<file path="config.mk">
export PLATFORM = asap7
export DESIGN_NAME = flash_phy_erase
export DESIGN_NICKNAME = d
export VERILOG_FILES = /design/src/rtl/flash_phy_pkg.sv /design/src/rtl/flash_phy_erase_timer.sv /design/src/rtl/flash_phy_erase.sv
export SDC_FILE = /design/constraint.sdc
export NUM_CORES = 1
export LEC_CHECK = 0
export ABC_AREA = 1
export BUFFER_PORTS_ARGS = -buffer_cell BUFx2_ASAP7_75t_R
export CELL_PAD_IN_SITES_DETAIL_PLACEMENT = 0
export CELL_PAD_IN_SITES_GLOBAL_PLACEMENT = 1
export CORE_ASPECT_RATIO = 1.75
export CORE_UTILIZATION = 46
export CORNER = TC
export CTS_CLUSTER_SIZE = 24
export DETAILED_ROUTE_END_ITERATION = 6
export PLACE_DENSITY_LB_ADDON = 0.1
export SLEW_MARGIN = 10
export SYNTH_ARGS = -nofsm -noshare
export SYNTH_HDL_FRONTEND = slang
export SYNTH_SLANG_ARGS = --single-unit
</file>
<file path="constraint.sdc">
# times in ps, capacitances in fF
create_clock -name clk_i -period 500 [get_ports clk_i]
set_input_delay 50 -clock clk_i [delete_from_list [all_inputs] [get_ports clk_i]]
set_output_delay 50 -clock clk_i [all_outputs]
set_load 2 [all_outputs]
</file>
<file path="src/rtl/flash_phy_pkg.sv">
// Shared definitions for the flash physical-side sequencers (erase, program, read).
// Holds the sequencer state encodings, the erase op encodings and small
// elaboration-time helpers used to size counters.
package flash_phy_pkg;

  // Sequencer state encodings. These are kept as plain constants so that legacy
  // blocks comparing against raw 2-bit codes keep working.
  localparam logic [1:0] StIdle  = 2'd0;
  localparam logic [1:0] StErase = 2'd1;
  localparam logic [1:0] StDone  = 2'd2;
  localparam logic [1:0] StErr   = 2'd3;

  // Erase op encodings as seen on op_i.
  localparam logic PageErase = 1'b0;
  localparam logic BankErase = 1'b1;

  function automatic int max_int(input int a, input int b);
    return (a > b) ? a : b;
  endfunction

  // Width of a down counter that must hold (cycles - 1) for the longer of the
  // two erase durations. Never narrower than one bit so a 1-cycle erase still
  // gets a real register.
  function automatic int erase_cnt_width(input int page_cycles, input int bank_cycles);
    int w;
    w = $clog2(max_int(page_cycles, bank_cycles));
    return (w < 1) ? 1 : w;
  endfunction

endpackage

</file>
<file path="src/rtl/flash_phy_erase_timer.sv">
// Loadable down counter with a zero flag, used to time how long the macro
// erase strobe is held.
//
// Ports:
//   clk_i    in   clock
//   rst_ni   in   asynchronous active-low reset (counter clears to 0)
//   load_i   in   load value_i into the counter (has priority over en_i)
//   value_i  in   CntW  value to load
//   en_i     in   decrement by one; the counter saturates at 0 and never wraps
//   zero_o   out  counter currently equals 0
module flash_phy_erase_timer #(
  parameter int CntW = 10
) (
  input  logic            clk_i,
  input  logic            rst_ni,
  input  logic            load_i,
  input  logic [CntW-1:0] value_i,
  input  logic            en_i,
  output logic            zero_o
);

  logic [CntW-1:0] count_reg;

  assign zero_o = (count_reg == '0);

  always_ff @(posedge clk_i or negedge rst_ni) begin
    if (!rst_ni) begin
      count_reg <= '0;
    end else if (load_i) begin
      count_reg <= value_i;
    end else if (en_i && !zero_o) begin
      count_reg <= count_reg - CntW'(1);
    end
  end

endmodule

</file>
<file path="src/rtl/flash_phy_erase.sv">
// Physical-side erase sequencer. Takes a held erase request (page or bank)
// from the controller's erase stage, validates it, holds the flash macro erase
// strobe for a fixed number of cycles and answers with a one-cycle done or
// error pulse. Every output is a register.
//
// Ports:
//   clk_i             in   clock
//   rst_ni            in   asynchronous active-low reset
//   req_i             in   erase request, level, held until done_o/err_o
//   op_i              in   EraseBitWidth  PageErase / BankErase
//   addr_i            in   AddrW          aligned erase address {bank, page, word}
//   bk_erase_en_i     in   bank erase permitted
//   done_o            out  1-cycle pulse: erase completed (suppressed if req_i dropped)
//   err_o             out  1-cycle pulse: request rejected
//   busy_o            out  high whenever the sequencer is not idle
//   mac_erase_o       out  macro erase strobe, high for the full erase duration
//   mac_bank_erase_o  out  macro erase type, 1 = bank erase
//   mac_page_o        out  {bank, page} index presented to the macro
module flash_phy_erase
  import flash_phy_pkg::*;
#(
  parameter int AddrW           = 17,
  parameter int WordsPerPage    = 256,
  parameter int PagesPerBank    = 256,
  parameter int Banks           = 2,
  parameter int EraseBitWidth   = 1,
  parameter int PageEraseCycles = 100,
  parameter int BankEraseCycles = 1000
) (
  input  logic                                    clk_i,
  input  logic                                    rst_ni,
  input  logic                                    req_i,
  input  logic [EraseBitWidth-1:0]                op_i,
  input  logic [AddrW-1:0]                        addr_i,
  input  logic                                    bk_erase_en_i,
  output logic                                    done_o,
  output logic                                    err_o,
  output logic                                    busy_o,
  output logic                                    mac_erase_o,
  output logic                                    mac_bank_erase_o,
  output logic [AddrW-$clog2(WordsPerPage)-1:0]   mac_page_o
);

  localparam int          WordsBitWidth = $clog2(WordsPerPage);
  localparam int          PagesBitWidth = $clog2(PagesPerBank);
  localparam int          PageIdxW      = AddrW - WordsBitWidth;
  localparam int unsigned NumPages      = Banks * PagesPerBank;
  localparam int          CntW          = erase_cnt_width(PageEraseCycles, BankEraseCycles);

  // The counter is loaded with (cycles - 1) because the load cycle itself is
  // the first cycle the strobe is high.
  localparam logic [CntW-1:0] PageLoad = CntW'(PageEraseCycles - 1);
  localparam logic [CntW-1:0] BankLoad = CntW'(BankEraseCycles - 1);

  // ---------------------------------------------------------------------------
  // Request decode
  // ---------------------------------------------------------------------------
  logic [PageIdxW-1:0] req_page;
  logic [PageIdxW-1:0] bank_mask;
  logic                req_is_bank;
  logic                req_is_page;
  logic                req_bad;
  logic                unused_word_bits;

  assign req_page = addr_i[AddrW-1:WordsBitWidth];

  // Word offset within a page plays no part in an erase.
  assign unused_word_bits = ^addr_i[WordsBitWidth-1:0];

  // A bank erase keeps only the bank bits of the page index.
  for (genvar gi = 0; gi < PageIdxW; gi++) begin : g_bank_mask
    assign bank_mask[gi] = (gi >= PagesBitWidth);
  end

  assign req_is_bank = (op_i == EraseBitWidth'(BankErase));
  assign req_is_page = (op_i == EraseBitWidth'(PageErase));

  // Reject bank erases that are not permitted, op codes that are neither page
  // nor bank (only reachable with a wider op field), and page indices beyond
  // the last implemented bank.
  assign req_bad = (req_is_bank && !bk_erase_en_i)
                || !(req_is_bank || req_is_page)
                || (32'(req_page) >= NumPages);

  // ---------------------------------------------------------------------------
  // Erase duration timer
  // ---------------------------------------------------------------------------
  logic            timer_load;
  logic [CntW-1:0] timer_value;
  logic            timer_en;
  logic            timer_zero;

  flash_phy_erase_timer #(
    .CntW (CntW)
  ) u_timer (
    .clk_i   (clk_i),
    .rst_ni  (rst_ni),
    .load_i  (timer_load),
    .value_i (timer_value),
    .en_i    (timer_en),
    .zero_o  (timer_zero)
  );

  // ---------------------------------------------------------------------------
  // Sequencer
  // ---------------------------------------------------------------------------
  logic [1:0] state_reg;
  logic [1:0] state_next;
  logic       accept;
  logic       done_next;
  logic       err_next;

  always_comb begin
    state_next  = state_reg;
    accept      = 1'b0;
    done_next   = 1'b0;
    err_next    = 1'b0;
    timer_load  = 1'b0;
    timer_value = '0;
    timer_en    = 1'b0;

    case (state_reg)
      StIdle: begin
        if (req_i) begin
          accept = 1'b1;
          if (req_bad) begin
            state_next = StErr;
            err_next   = 1'b1;
          end else begin
            state_next  = StErase;
            timer_load  = 1'b1;
            timer_value = req_is_bank ? BankLoad : PageLoad;
          end
        end
      end

      StErase: begin
        // The macro erase cannot be aborted, so req_i only decides whether the
        // completion is reported, not whether the erase finishes.
        if (timer_zero) begin
          state_next = StDone;
          done_next  = req_i;
        end else begin
          timer_en = 1'b1;
        end
      end

      StDone: state_next = StIdle;
      StErr:  state_next = StIdle;
      default: state_next = StIdle;
    endcase
  end

  // Outputs are registered from the next-state decode so that each pulse and
  // the strobe line up exactly with the state they belong to.
  always_ff @(posedge clk_i or negedge rst_ni) begin
    if (!rst_ni) begin
      state_reg        <= StIdle;
      done_o           <= 1'b0;
      err_o            <= 1'b0;
      busy_o           <= 1'b0;
      mac_erase_o      <= 1'b0;
      mac_bank_erase_o <= 1'b0;
      mac_page_o       <= '0;
    end else begin
      state_reg   <= state_next;
      done_o      <= done_next;
      err_o       <= err_next;
      busy_o      <= (state_next != StIdle);
      mac_erase_o <= (state_next == StErase);
      // Op and page are captured only when a request is taken in IDLE, so they
      // stay stable for the whole erase regardless of what op_i/addr_i do.
      if (accept) begin
        mac_bank_erase_o <= req_is_bank;
        mac_page_o       <= req_is_bank ? (req_page & bank_mask) : req_page;
      end
    end
  end

endmodule

</file>
<file path="asap7_excerpts/config.mk">
# Excerpt of asap7/config.mk
# A value set with ?= is a default, which the design's own settings replace.
export DONT_USE_CELLS          = *x1p*_ASAP7* *xp*_ASAP7*
export DONT_USE_CELLS          += SDF* ICG*
export PLACE_DENSITY ?= 0.60
export MIN_ROUTING_LAYER       ?= M2
export MIN_CLK_ROUTING_LAYER   ?= M4
export MAX_ROUTING_LAYER       ?= M7
</file>
<file path="asap7_excerpts/tech.lef">
# Excerpt of asap7/lef/asap7_tech_1x_201209.lef
LAYER M2
  TYPE ROUTING ;
  DIRECTION HORIZONTAL ;
  WIDTH 0.018 ;
  PITCH 0.045 0.036 ;
END M2
LAYER M3
  TYPE ROUTING ;
  DIRECTION VERTICAL ;
  PITCH 0.036 ;
  WIDTH 0.018 ;
END M3
LAYER M4
  TYPE ROUTING ;
  DIRECTION HORIZONTAL ;
  PITCH 0.048 ;
  WIDTH 0.024 ;
END M4
LAYER M5
  TYPE ROUTING ;
  DIRECTION VERTICAL ;
  PITCH 0.048 ;
  WIDTH 0.024 ;
END M5
LAYER M6
  TYPE ROUTING ;
  DIRECTION HORIZONTAL ;
  PITCH 0.064 ;
  WIDTH 0.032 ;
END M6
LAYER M7
  TYPE ROUTING ;
  DIRECTION VERTICAL ;
  PITCH 0.064 ;
  WIDTH 0.032 ;
  TYPE ROUTING ;
  DIRECTION VERTICAL ;
END M7
# Excerpt of asap7/lef/asap7sc7p5t_28_R_1x_220121a.lef
SITE asap7sc7p5t
  CLASS CORE ;
  SIZE 0.054 BY 0.270 ;
END asap7sc7p5t
</file>
<file path="asap7_excerpts/setRC.tcl">
# Excerpt of asap7/setRC.tcl
# kohm/um and fF/um, for estimates until the routed wires are extracted.
set_layer_rc -layer M2 -resistance 4.62311E-02 -capacitance 1.84542E-01
set_layer_rc -layer M3 -resistance 3.63251E-02 -capacitance 1.53955E-01
set_layer_rc -layer M4 -resistance 2.03083E-02 -capacitance 1.89434E-01
set_layer_rc -layer M5 -resistance 1.93005E-02 -capacitance 1.71593E-01
set_layer_rc -layer M6 -resistance 1.18619E-02 -capacitance 1.76146E-01
set_layer_rc -layer M7 -resistance 1.25311E-02 -capacitance 1.47030E-01
set_wire_rc -signal -resistance 3.23151E-02 -capacitance 1.73323E-01
set_wire_rc -clock -resistance 5.13971E-02 -capacitance 1.44549E-01
</file>
<file path="asap7_excerpts/cells.lib">
/* An excerpt, not the whole library; the values are those that the flow read. Cells: for some kinds
   of gate, the type with the most instances after synthesis (run 1). It also covers part of the
   worst setup path after layout (run 1). Some of that path's arcs have their delay table, in full.
   Of an arc's conditions, only those that set its delay on the path are kept. All files have the
   units and conditions of the first. Everything else is left out. */
/* asap7/lib/NLDM/asap7sc7p5t_INVBUF_RVT_TT_nldm_220122.lib.gz */
library (asap7sc7p5t_INVBUF_RVT_TT_nldm_211120) {
  delay_model : table_lookup;
  capacitive_load_unit (1,ff);
  leakage_power_unit : "1pW";
  time_unit : "1ps";
  voltage_unit : "1V";
  nom_temperature : 25;
  nom_voltage : 0.7;
  operating_conditions (PVT_0P7V_25C) {
    process : 1;
    temperature : 25;
    voltage : 0.7;
  }
  cell (INVx1_ASAP7_75t_R) {
    area : 0.04374;
    leakage_power () {
      value : 51.1588;
    }
    pin (Y) {
      direction : output;
      function : "!A";
    }
    pin (A) {
      direction : input;
      capacitance : 0.619928;
    }
  }
}
/* asap7/lib/NLDM/asap7sc7p5t_OA_RVT_TT_nldm_211120.lib.gz */
library (asap7sc7p5t_OA_RVT_TT_nldm_211120) {
  lu_table_template (delay_template_7x7_x1) {
    variable_1 : input_net_transition;
    variable_2 : total_output_net_capacitance;
  }
  cell (OAI21x1_ASAP7_75t_R) {
    area : 0.11664;
    leakage_power () {
      value : 140.085;
    }
    pin (Y) {
      direction : output;
      function : "(!A1 * !A2) + (!B)";
      timing () {
        related_pin : "B";
        timing_sense : negative_unate;
        timing_type : combinational;
        when : "(!A1 * A2)";
        cell_rise (delay_template_7x7_x1) {
          index_1 ("5, 10, 20, 40, 80, 160, 320");
          index_2 ("0.72, 1.44, 2.88, 5.76, 11.52, 23.04, 46.08");
          values ( \
            "5.88369, 7.38164, 10.3578, 16.1743, 27.6714, 50.6539, 96.2304", \
            "7.60253, 9.22537, 12.1412, 17.976, 29.5605, 52.441, 97.9558", \
            "10.0604, 12.2765, 15.8883, 21.7398, 33.3176, 56.1454, 101.611", \
            "13.3827, 16.5399, 21.5145, 29.0774, 40.9278, 63.4128, 109.339", \
            "17.9001, 22.2885, 29.1687, 39.7426, 55.1024, 79.0053, 123.973", \
            "23.9921, 30.0369, 39.4875, 54.3169, 75.889, 107.361, 154.853", \
            "32.6278, 40.5544, 53.4187, 73.6242, 103.975, 147.918, 211.22" \
          );
        }
      }
    }
    pin (A1) {
      direction : input;
      capacitance : 1.1124;
    }
    pin (A2) {
      direction : input;
      capacitance : 0.952497;
    }
    pin (B) {
      direction : input;
      capacitance : 1.25069;
    }
  }
}
/* asap7/lib/NLDM/asap7sc7p5t_SEQ_RVT_TT_nldm_220123.lib */
library (asap7sc7p5t_SEQ_RVT_TT_nldm_220123) {
  cell (DFFASRHQNx1_ASAP7_75t_R) {
    area : 0.37908;
    leakage_power () {
      value : 288.555;
    }
    pin (QN) {
      direction : output;
      function : "IQN";
    }
    pin (CLK) {
      direction : input;
      capacitance : 0.462899;
    }
    pin (D) {
      direction : input;
      capacitance : 0.561679;
    }
    pin (RESETN) {
      direction : input;
      capacitance : 0.73979;
    }
    pin (SETN) {
      direction : input;
      capacitance : 1.07945;
    }
    ff (IQN,IQNN) {
      clear : "!SETN";
      clocked_on : "CLK";
      next_state : "!D";
      preset : "!RESETN";
    }
  }
}
/* asap7/lib/NLDM/asap7sc7p5t_SIMPLE_RVT_TT_nldm_211120.lib.gz */
library (asap7sc7p5t_SIMPLE_RVT_TT_nldm_211120) {
  lu_table_template (delay_template_7x7_x1) {
    variable_1 : input_net_transition;
    variable_2 : total_output_net_capacitance;
  }
  cell (NAND2x1_ASAP7_75t_R) {
    area : 0.08748;
    leakage_power () {
      value : 91.2355;
    }
    pin (Y) {
      direction : output;
      function : "(!A) + (!B)";
      timing () {
        related_pin : "B";
        timing_sense : negative_unate;
        timing_type : combinational;
        cell_fall (delay_template_7x7_x1) {
          index_1 ("5, 10, 20, 40, 80, 160, 320");
          index_2 ("0.72, 1.44, 2.88, 5.76, 11.52, 23.04, 46.08");
          values ( \
            "6.5223, 8.65977, 12.8212, 21.0656, 37.5115, 70.413, 136.198", \
            "8.14373, 10.2745, 14.4145, 22.6994, 39.1016, 72.107, 137.834", \
            "10.2158, 13.1088, 17.7457, 25.9856, 42.3784, 75.3163, 141.036", \
            "12.9037, 16.8992, 23.1671, 32.7547, 49.335, 82.1571, 147.899", \
            "15.9811, 21.3879, 30.0204, 43.0511, 62.8081, 95.4389, 161.352", \
            "19.2702, 26.6206, 38.4652, 56.308, 82.4591, 122.475, 188.335", \
            "21.6028, 31.7518, 47.6553, 72.2157, 108.6, 161.703, 241.635" \
          );
        }
      }
    }
    pin (A) {
      direction : input;
      capacitance : 0.990183;
    }
    pin (B) {
      direction : input;
      capacitance : 0.990331;
    }
  }
  cell (NOR2x2_ASAP7_75t_R) {
    area : 0.1458;
    pin (Y) {
      direction : output;
      function : "(!A * !B)";
      timing () {
        related_pin : "A";
        timing_sense : negative_unate;
        timing_type : combinational;
        cell_fall (delay_template_7x7_x1) {
          index_1 ("5, 10, 20, 40, 80, 160, 320");
          index_2 ("1.44, 2.88, 5.76, 11.52, 23.04, 46.08, 92.16");
          values ( \
            "8.76278, 11.2455, 16.0231, 25.4734, 44.2764, 81.7924, 156.787", \
            "10.4477, 12.9059, 17.7242, 27.2258, 45.9804, 83.4659, 158.431", \
            "13.5865, 16.426, 21.2654, 30.7164, 49.3939, 86.9304, 161.945", \
            "18.053, 21.9103, 27.9938, 37.7915, 56.8479, 94.0475, 168.771", \
            "24.284, 29.2631, 37.7358, 50.7992, 71.1425, 108.77, 183.167", \
            "32.8852, 39.7277, 51.1371, 69.0059, 96.1744, 137.75, 212.391", \
            "44.9719, 53.9471, 69.1675, 93.7369, 130.099, 186.405, 269.296" \
          );
        }
      }
    }
    pin (A) {
      direction : input;
      capacitance : 1.93079;
    }
    pin (B) {
      direction : input;
      capacitance : 2.05083;
    }
  }
}
</file>
# Use of the excerpt's cells after synthesis (run 1)
# synth_cells_by_type
cell,n,area_um2
DFFASRHQNx1,26,9.856
INVx1,25,1.094
OAI21x1,13,1.516
NAND2x1,11,0.962
NOR2x2,1,0.146
other types (20),55,6.517
all cells,131,20.091

# Slew, load and delay along the final worst setup path (run 1)
# With extracted wires. A load is pins plus wire; the timer also models wire resistance, so a delay can differ from the table's value at that load.
# layout_path_start
path_kind,reg2reg
launch_clk_at_ps,49.4
# layout_path_arcs
cell,arc,edge_in_out,wire_delay_in_ps,input_transition_ps,load_fF,cell_delay_ps
DFFASRHQNx1,CLK to QN,rise to fall,0.0,42.3,5.64,90.9
NAND2x2,B to Y,fall to rise,0.8,57.6,2.95,26.4
NOR2x2,A to Y,rise to fall,0.2,29.6,6.46,25.3
NAND2x2,A to Y,fall to rise,1.0,31.4,5.11,27.2
OAI21x1,A2 to Y,rise to fall,0.4,33.1,13.81,50.2
NAND2x2,B to Y,fall to rise,3.7,96.5,10.86,58.1
NAND2x1,B to Y,rise to fall,0.7,73.1,1.47,20.8
OAI21x1,B to Y,fall to rise,0.2,25.5,0.63,10.6
# layout_path_end
arrival_ps,366.0
required_time_ps,530.9
setup_slack_ps,164.9

==> results of run 1 <==
-- layout make-up --
class                           count  area [um2]  share of cell area (%)
Clock buffer                        4       0.394                    1.57
Inverter                           26        1.17                    4.65
Multi-Input combinational cell     75        8.69                    34.7
Sequential cell                    26        9.86                    39.3
Tap cell                           64        1.87                    7.44
Tie cell                           26        1.14                    4.53
Timing Repair Buffer               27        1.97                    7.85
-- cell families (layout without fill, tap and decap cells) --
family / Yosys count / after routing / share of synthesized area (%)
flops: 26 / 26 / 49.1
xor+xnor: 5 / 5 / 4.06
simple gates: 35 / 35 / 18.5
compound gates: 35 / 35 / 20.7
buf+inv: 29 / 57 / 7.47
other cells: 1 / 26 / 0.218
-- cell usage after synthesis, drive strengths merged --
library cell / n / area share [%]
OAI22: 1 / 0.73
BUF: 3 / 1.7
AO21: 3 / 1.3
OR2: 2 / 0.87
XOR2: 4 / 3.3
AND2: 3 / 1.3
OAI21: 13 / 7.5
XNOR2: 1 / 0.80
AND3: 3 / 1.3
NAND2: 15 / 7.7
AOI21: 6 / 3.5
NOR2: 7 / 3.3
DFFASRHQN: 26 / 49
AOI211: 1 / 0.87
OA21: 3 / 1.5
TIEHI: 1 / 0.22
AO22: 8 / 5.2
INV: 26 / 5.8
NAND3: 5 / 4.0
-- layer usage --
metal  vias to the layer above  routed length, um  part of all wire [%]  global-route usage (%)
M1                         494                  -                     -                       -
M2                         688                109                    33                    11.9
M3                          55                184                    56                    12.5
M4                          14                 23                   7.0                    1.38
M5                           0                 10                   3.0                    2.01
M6                           0                  0                     0                       0
M7                           -                  0                     0                       0
-- through the flow --
step           setup WS (ps)  hold WS [ps]  cells
2_1_floorplan            240          28.8    156
3_3_place_gp             171          57.6    244
3_5_place_dp             168          58.2    244
4_1_cts                  165          8.68    248
5_1_grt                  149          8.63    248
6_report                 165          9.17    248
-- how the worst min path moves through the flow --
stage	endpoint	slack, ps	cells after the start
finish	done_o	9	1
global route	mac_page_o[5]	9	2
CTS	done_o	9	2
detailed placement	u_timer.count_reg[7]	58	1
global placement	u_timer.count_reg[7]	58	1
floorplan	busy_o	29	0
-- power groups by stage --
| stage | Clock (uW) | Combinational [uW] | Sequential (uW) |
|---|---|---|---|
| global route | 33.0 | 5.16 | 40.8 |
| CTS | 31.8 | 4.75 | 40.8 |
| global placement | 0 | 4.68 | 42.5 |
| detailed placement | 0 | 4.73 | 42.5 |
| finish | 30.7 | 4.76 | 40.8 |
| floorplan | 0 | 1.60 | 42.5 |
==> qor.txt, run 1 <==
====================================================================================
Most numerous cell on the critical path                                 NAND2x2_ASAP7_75t_R
Hold WC Path Type                                                        in -> async
Switching power as a share of total power                                      27.7%
Insertion delay to the later sink of the worst-skew pair                       50 ps
Number of I/O port buffers                                                        27
Per-instance average area after synthesis                                  0.153 um2
Peak per-stage delay on the critical path                                      91 ps
Relative max-transition margin                                                 58.7%
Final clock period utilization by the worst path                               67.0%
Register bit total from synthesis                                                 26
Number of maximum-capacitance constraint violations                                0
Worst slew pin tran                                                           132 ps
Critical path arrival                                                         366 ps
Netlist cell types                                                                25
Crit path launch type                                                       register
Total clock buffers created by CTS                                                 3
Leakage power                                                              0.0193 uW
Kind of cell adding the most delay to the critical path                 simple AND/OR/NAND/NOR gates
Reg2reg start                                                           u_timer.count_reg[0]
Worst reg2reg endpoint                                                  u_timer.count_reg[7]
Largest register FFs                                                              10
Syn Std Cell Area                                                           20.1 um2
Combinational share of power                                                    6.2%
Clock slew seen by the registers of the worst setup and hold paths             42 ps
Cell chosen for the clock root                                          BUFx2_ASAP7_75t_R
Part of the total power dissipated in the clock network                        40.3%
Cell-internal power                                                          55.2 uW
Final slew viol count                                                              0
Fillcell total                                                                   251
Post-cts resize count                                                              0
Number of detailed-routing iterations run before antenna repair                    2
Sw power                                                                     21.1 uW
Die Wd                                                                       7.00 um
Overflow after GRT                                                                 0
Max Clk Rate                                                                2980 MHz
DR vias/cell                                                                    5.04
Share of final-layout standard cells stronger than drive strength 1            26.6%
Warnings, synthesis                                                                1
Post-CTS setup buffer count                                                        0
Gpl congestion                                                                 0.490
Finish-stage setup viols                                                           0
Standard-cell rows                                                                32
Synthesized netlist cell count                                                   131
Final Instance Area                                                         25.1 um2
Pwr Density                                                              3040 mW/mm2
Placed cell area                                                            24.7 um2
Worst Clk Skew                                                               5.04 ps
Number of diodes                                                                   0
Post-detailed-placement half-perimeter wirelength                             255 um
Crit end category                                                           register
Sum of negative setup slack                                                     0 ps
Commonest cells after routing, fill and taps aside                      BUFx2_ASAP7_75t_R (30), DFFASRHQNx1_ASAP7_75t_R (26), TIEHIx1_ASAP7_75t_R (26)
Slowest cell on crit path                                               DFFASRHQNx1_ASAP7_75t_R
Number of DRC markers after the initial detailed-route iteration                  17
Reg2reg path depth                                                                 7
CTS tree                                                                        done
Largest net degree at the start of global routing                                 27
Area growth from synthesis to final layout                                     24.8%
Aggregate routed wire length                                                  328 um
Setup slack, reg-to-reg                                                       165 ps
Buffers and inverters on the worst path                                            0
Start-to-end type of the worst setup path                                 reg -> reg
Number of clock sinks seen by CTS                                                 26
Total number of nets in the final design                                         207
Avg WL per Cell                                                              1.32 um
Wire length of the first global-routing pass                                  563 um
Number of endpoints with negative hold slack in the final report                   0
Antenna violation net count after detailed routing                                 0
DIE AREA                                                                    75.1 um2
Area of the core                                                            42.9 um2
RSZ-0062 raised after global routing                                              no
Timing startpoint of the critical path                                  u_timer.count_reg[0]
Critical Path End                                                       u_timer.count_reg[7]
Post-layout total power                                                      76.3 uW
Result of the run                                                          completed
Critical path fanouts, max                                                        11
H-tree levels                                                                      1
Worst IR Drop VDD                                                            1.85 mV
Number of top-level design ports                                                  36
CP Data Required Time                                                         531 ps
Sequential cell fraction of total power                                        53.5%
Maximum clock path buffer count                                                    2
Commonest non-fill, non-tap cell in the layout                          BUFx2_ASAP7_75t_R
Share of synthesized area occupied by flip-flops and latches                   49.1%
Total global routing track utilization                                         5.74%
Vias after detailed routing                                                     1251
Die span in y                                                                10.7 um
Crit path time final                                                          335 ps
Critical path depth in cells                                                       7
Vias in the first global route                                                  1256
DRC errors left                                                                    0
Worst path cell trace                                                   NAND2x2 -> NOR2x2 -> NAND2x2 -> OAI21x1 -> NAND2x2 -> NAND2x1 -> OAI21x1
Util after Layout                                                              58.4%
Number of buffers inserted for hold repair after clock tree synthesis              0
Effective utilization at floorplan                                             46.8%
====================================================================================
Note: power is estimated with default switching activity, not from simulation.
==> inputs of run 2 (changes only) <==
CORE_UTILIZATION = 43   (was 46)
clock period = 310 ps   (was 500 ps; I/O delays follow)
==> run 2 against run 1 <==
Compared with the run above: cell count rose by 7.3%; die area increased by 5.3%; via count up 4.6%; final area grew 5.2%; combinational power increased by 110%; core utilization fell by 0.72 points; flip-flop and latch count is the same; count of clock-buffer cells in the layout did not move; non-clock buffer count is 16 higher; first-iteration DRC count is 59% lower; global-route usage grew 0.056 points; sequential share of layout area is 1.9 points lower; critical endpoint is now u_timer.count_reg[1]; largest power group unchanged; highest routed layer unchanged.
==> qor.txt, run 2 (synthesized netlist as in run 1, its figures left out) <==
==================================================================================
Overflow after GRT                                                               0   unchanged
Area growth from synthesis to final layout                                   31.3%
Worst reg2reg endpoint                                                u_timer.count_reg[1]
Clock slew seen by the registers of the worst setup and hold paths           44 ps   about the same
Die Wd                                                                     7.17 um   +2.5%
Number of detailed-routing iterations run before antenna repair                  2   unchanged
Avg WL per Cell                                                            1.29 um   -2.5%
Insertion delay to the later sink of the worst-skew pair                     50 ps   about the same
Vias in the first global route                                                1358   +8.1%
Commonest non-fill, non-tap cell in the layout                        BUFx2_ASAP7_75t_R
DR vias/cell                                                                  4.92   -2.4%
Final clock period utilization by the worst path                             91.1%   +24 points
Reg2reg start                                                         u_timer.count_reg[2]
Standard-cell rows                                                              33   +3.1%
Fillcell total                                                                 272   +8.4%
H-tree levels                                                                    1   unchanged
Aggregate routed wire length                                                343 um   +4.6%
Die span in y                                                              11.0 um   +2.8%
Share of final-layout standard cells stronger than drive strength 1          32.5%   +5.9 points
Relative max-transition margin                                               64.4%   +5.7 points
Post-layout total power                                                     126 uW   +65%
Critical path fanouts, max                                                      10   -1
Commonest cells after routing, fill and taps aside                    BUFx2_ASAP7_75t_R (41), DFFASRHQNx1_ASAP7_75t_R (26), TIEHIx1_ASAP7_75t_R (26)
Worst Hold Slack                                                           5.67 ps   -3.51 ps
Post-detailed-placement half-perimeter wirelength                           267 um   +4.8%
Start-to-end type of the worst setup path                               reg -> reg
Critical path arrival                                                       313 ps   -53 ps
Final critical-path setup slack                                            27.7 ps   -137 ps
Result of the run                                                        completed
Gpl congestion                                                               0.487   -0.49%
Finish-stage setup viols                                                         0   unchanged
Setup slack, reg-to-reg                                                      28 ps   -137 ps
Number of I/O port buffers                                                      27   unchanged
Crit end category                                                         register
Number of maximum-capacitance constraint violations                              0   unchanged
Cell chosen for the clock root                                        BUFx2_ASAP7_75t_R
CP Data Required Time                                                       341 ps   -190 ps
Number of top-level design ports                                                36   unchanged
Number of endpoints with negative hold slack in the final report                 0   unchanged
Worst slew pin tran                                                         114 ps   -18.4 ps
Wire length of the first global-routing pass                                609 um   +8.2%
Sum of negative setup slack                                                   0 ps   unchanged
Antenna violation net count after detailed routing                               0   unchanged
Total clock buffers created by CTS                                               3   unchanged
Total number of nets in the final design                                       223   +7.7%
Largest register FFs                                                            10   unchanged
Number of DRC markers after the initial detailed-route iteration                 7   -10
Total global routing track utilization                                       5.79%   +0.056 points
Reg2reg path depth                                                               7   unchanged
DIE AREA                                                                  79.1 um2   +5.3%
Area of the core                                                          45.7 um2   +6.5%
Setup Slack @ Placement                                                    27.4 ps   -141 ps
Maximum clock path buffer count                                                  2   unchanged
RSZ-0062 raised after global routing                                            no
Worst IR Drop VDD                                                          2.04 mV   +10%
Pwr Density                                                            4780 mW/mm2   +57%
Worst Clk Skew                                                             4.81 ps   -0.230 ps
Effective utilization at floorplan                                           44.0%   -2.9 points
DRC errors left                                                                  0   unchanged
Number of diodes                                                                 0   unchanged
Number of clock sinks seen by CTS                                               26   unchanged
Leakage power                                                            0.0211 uW   +9.2%
Crit path launch type                                                     register
Hold WC Path Type                                                      in -> async
Crit path time final                                                        282 ps   -52.7 ps
CTS tree                                                                      done
Final slew viol count                                                            0   unchanged
Max Clk Rate                                                              3540 MHz   +19%
Post-cts resize count                                                            0   unchanged
Largest net degree at the start of global routing                               27   unchanged
Vias after detailed routing                                                   1309   +4.6%
==================================================================================
-- run 2: report_power, final --
part	internal [uW]	switching [uW]	total [uW]
clock network	20.9	29.3	50.2
logic	4.02	5.98	10.0
registers	65.8	0	65.8
total	90.7	35.3	126
-- run 2: what timing repair did --
item                                   CTS  global route
endpoints found under the hold margin   37             0
setup buffers                            0             0
hold buffers                            11             0
-- run 2: worst max-delay path by stage --
stage                              start                   end  slack [ps]  cells past startpoint
floorplan           u_timer.count_reg[0]  u_timer.count_reg[1]          50                      7
global placement    u_timer.count_reg[1]  u_timer.count_reg[1]          29                      7
detailed placement  u_timer.count_reg[1]  u_timer.count_reg[1]          27                      7
CTS                 u_timer.count_reg[1]  u_timer.count_reg[5]          27                      7
global route        u_timer.count_reg[1]  u_timer.count_reg[1]          18                      7
finish              u_timer.count_reg[2]  u_timer.count_reg[1]          28                      7
-- run 2: per-layer routing --
| layer | GRT usage, % | wire [um] |
|---|---|---|
| M2 | 11.5 | 117 |
| M3 | 13.3 | 193 |
| M5 | 1.61 | 9 |
| M7 | 0 | 0 |
| M4 | 1.44 | 22 |
| M6 | 0 | 0 |
-- run 2: metrics by stage --
stage | cells | cell area (um2) | utilization, %
4_1_cts | 266 | 26.4 | 57.7
6_report | 266 | 26.4 | 57.7
5_1_grt | 266 | 26.4 | 57.7
2_1_floorplan | 156 | 21.2 | -
3_3_place_gp | 251 | 25.2 | 55.1
3_5_place_dp | 251 | 25.2 | 55.1
-- run 2: layout make-up --
type | instances | area (um2) | share of cell area (%)
Sequential cell | 26 | 9.86 | 37.4
Clock buffer | 4 | 0.394 | 1.49
Multi-Input combinational cell | 75 | 8.69 | 32.9
Timing Repair Buffer | 43 | 3.21 | 12.2
Tap cell | 66 | 1.92 | 7.30
Inverter | 26 | 1.17 | 4.42
Tie cell | 26 | 1.14 | 4.31
-- run 2: worst max-delay path, stage by stage, from the launching register on --
cell	delay, ps
DFFASRHQNx1_ASAP7_75t_R	89
NAND2x2_ASAP7_75t_R	26
NOR2x2_ASAP7_75t_R	23
NAND2x2_ASAP7_75t_R	27
OAI21x1_ASAP7_75t_R	20
BUFx3_ASAP7_75t_R	35
OA21x2_ASAP7_75t_R	31
OAI21x1_ASAP7_75t_R	8
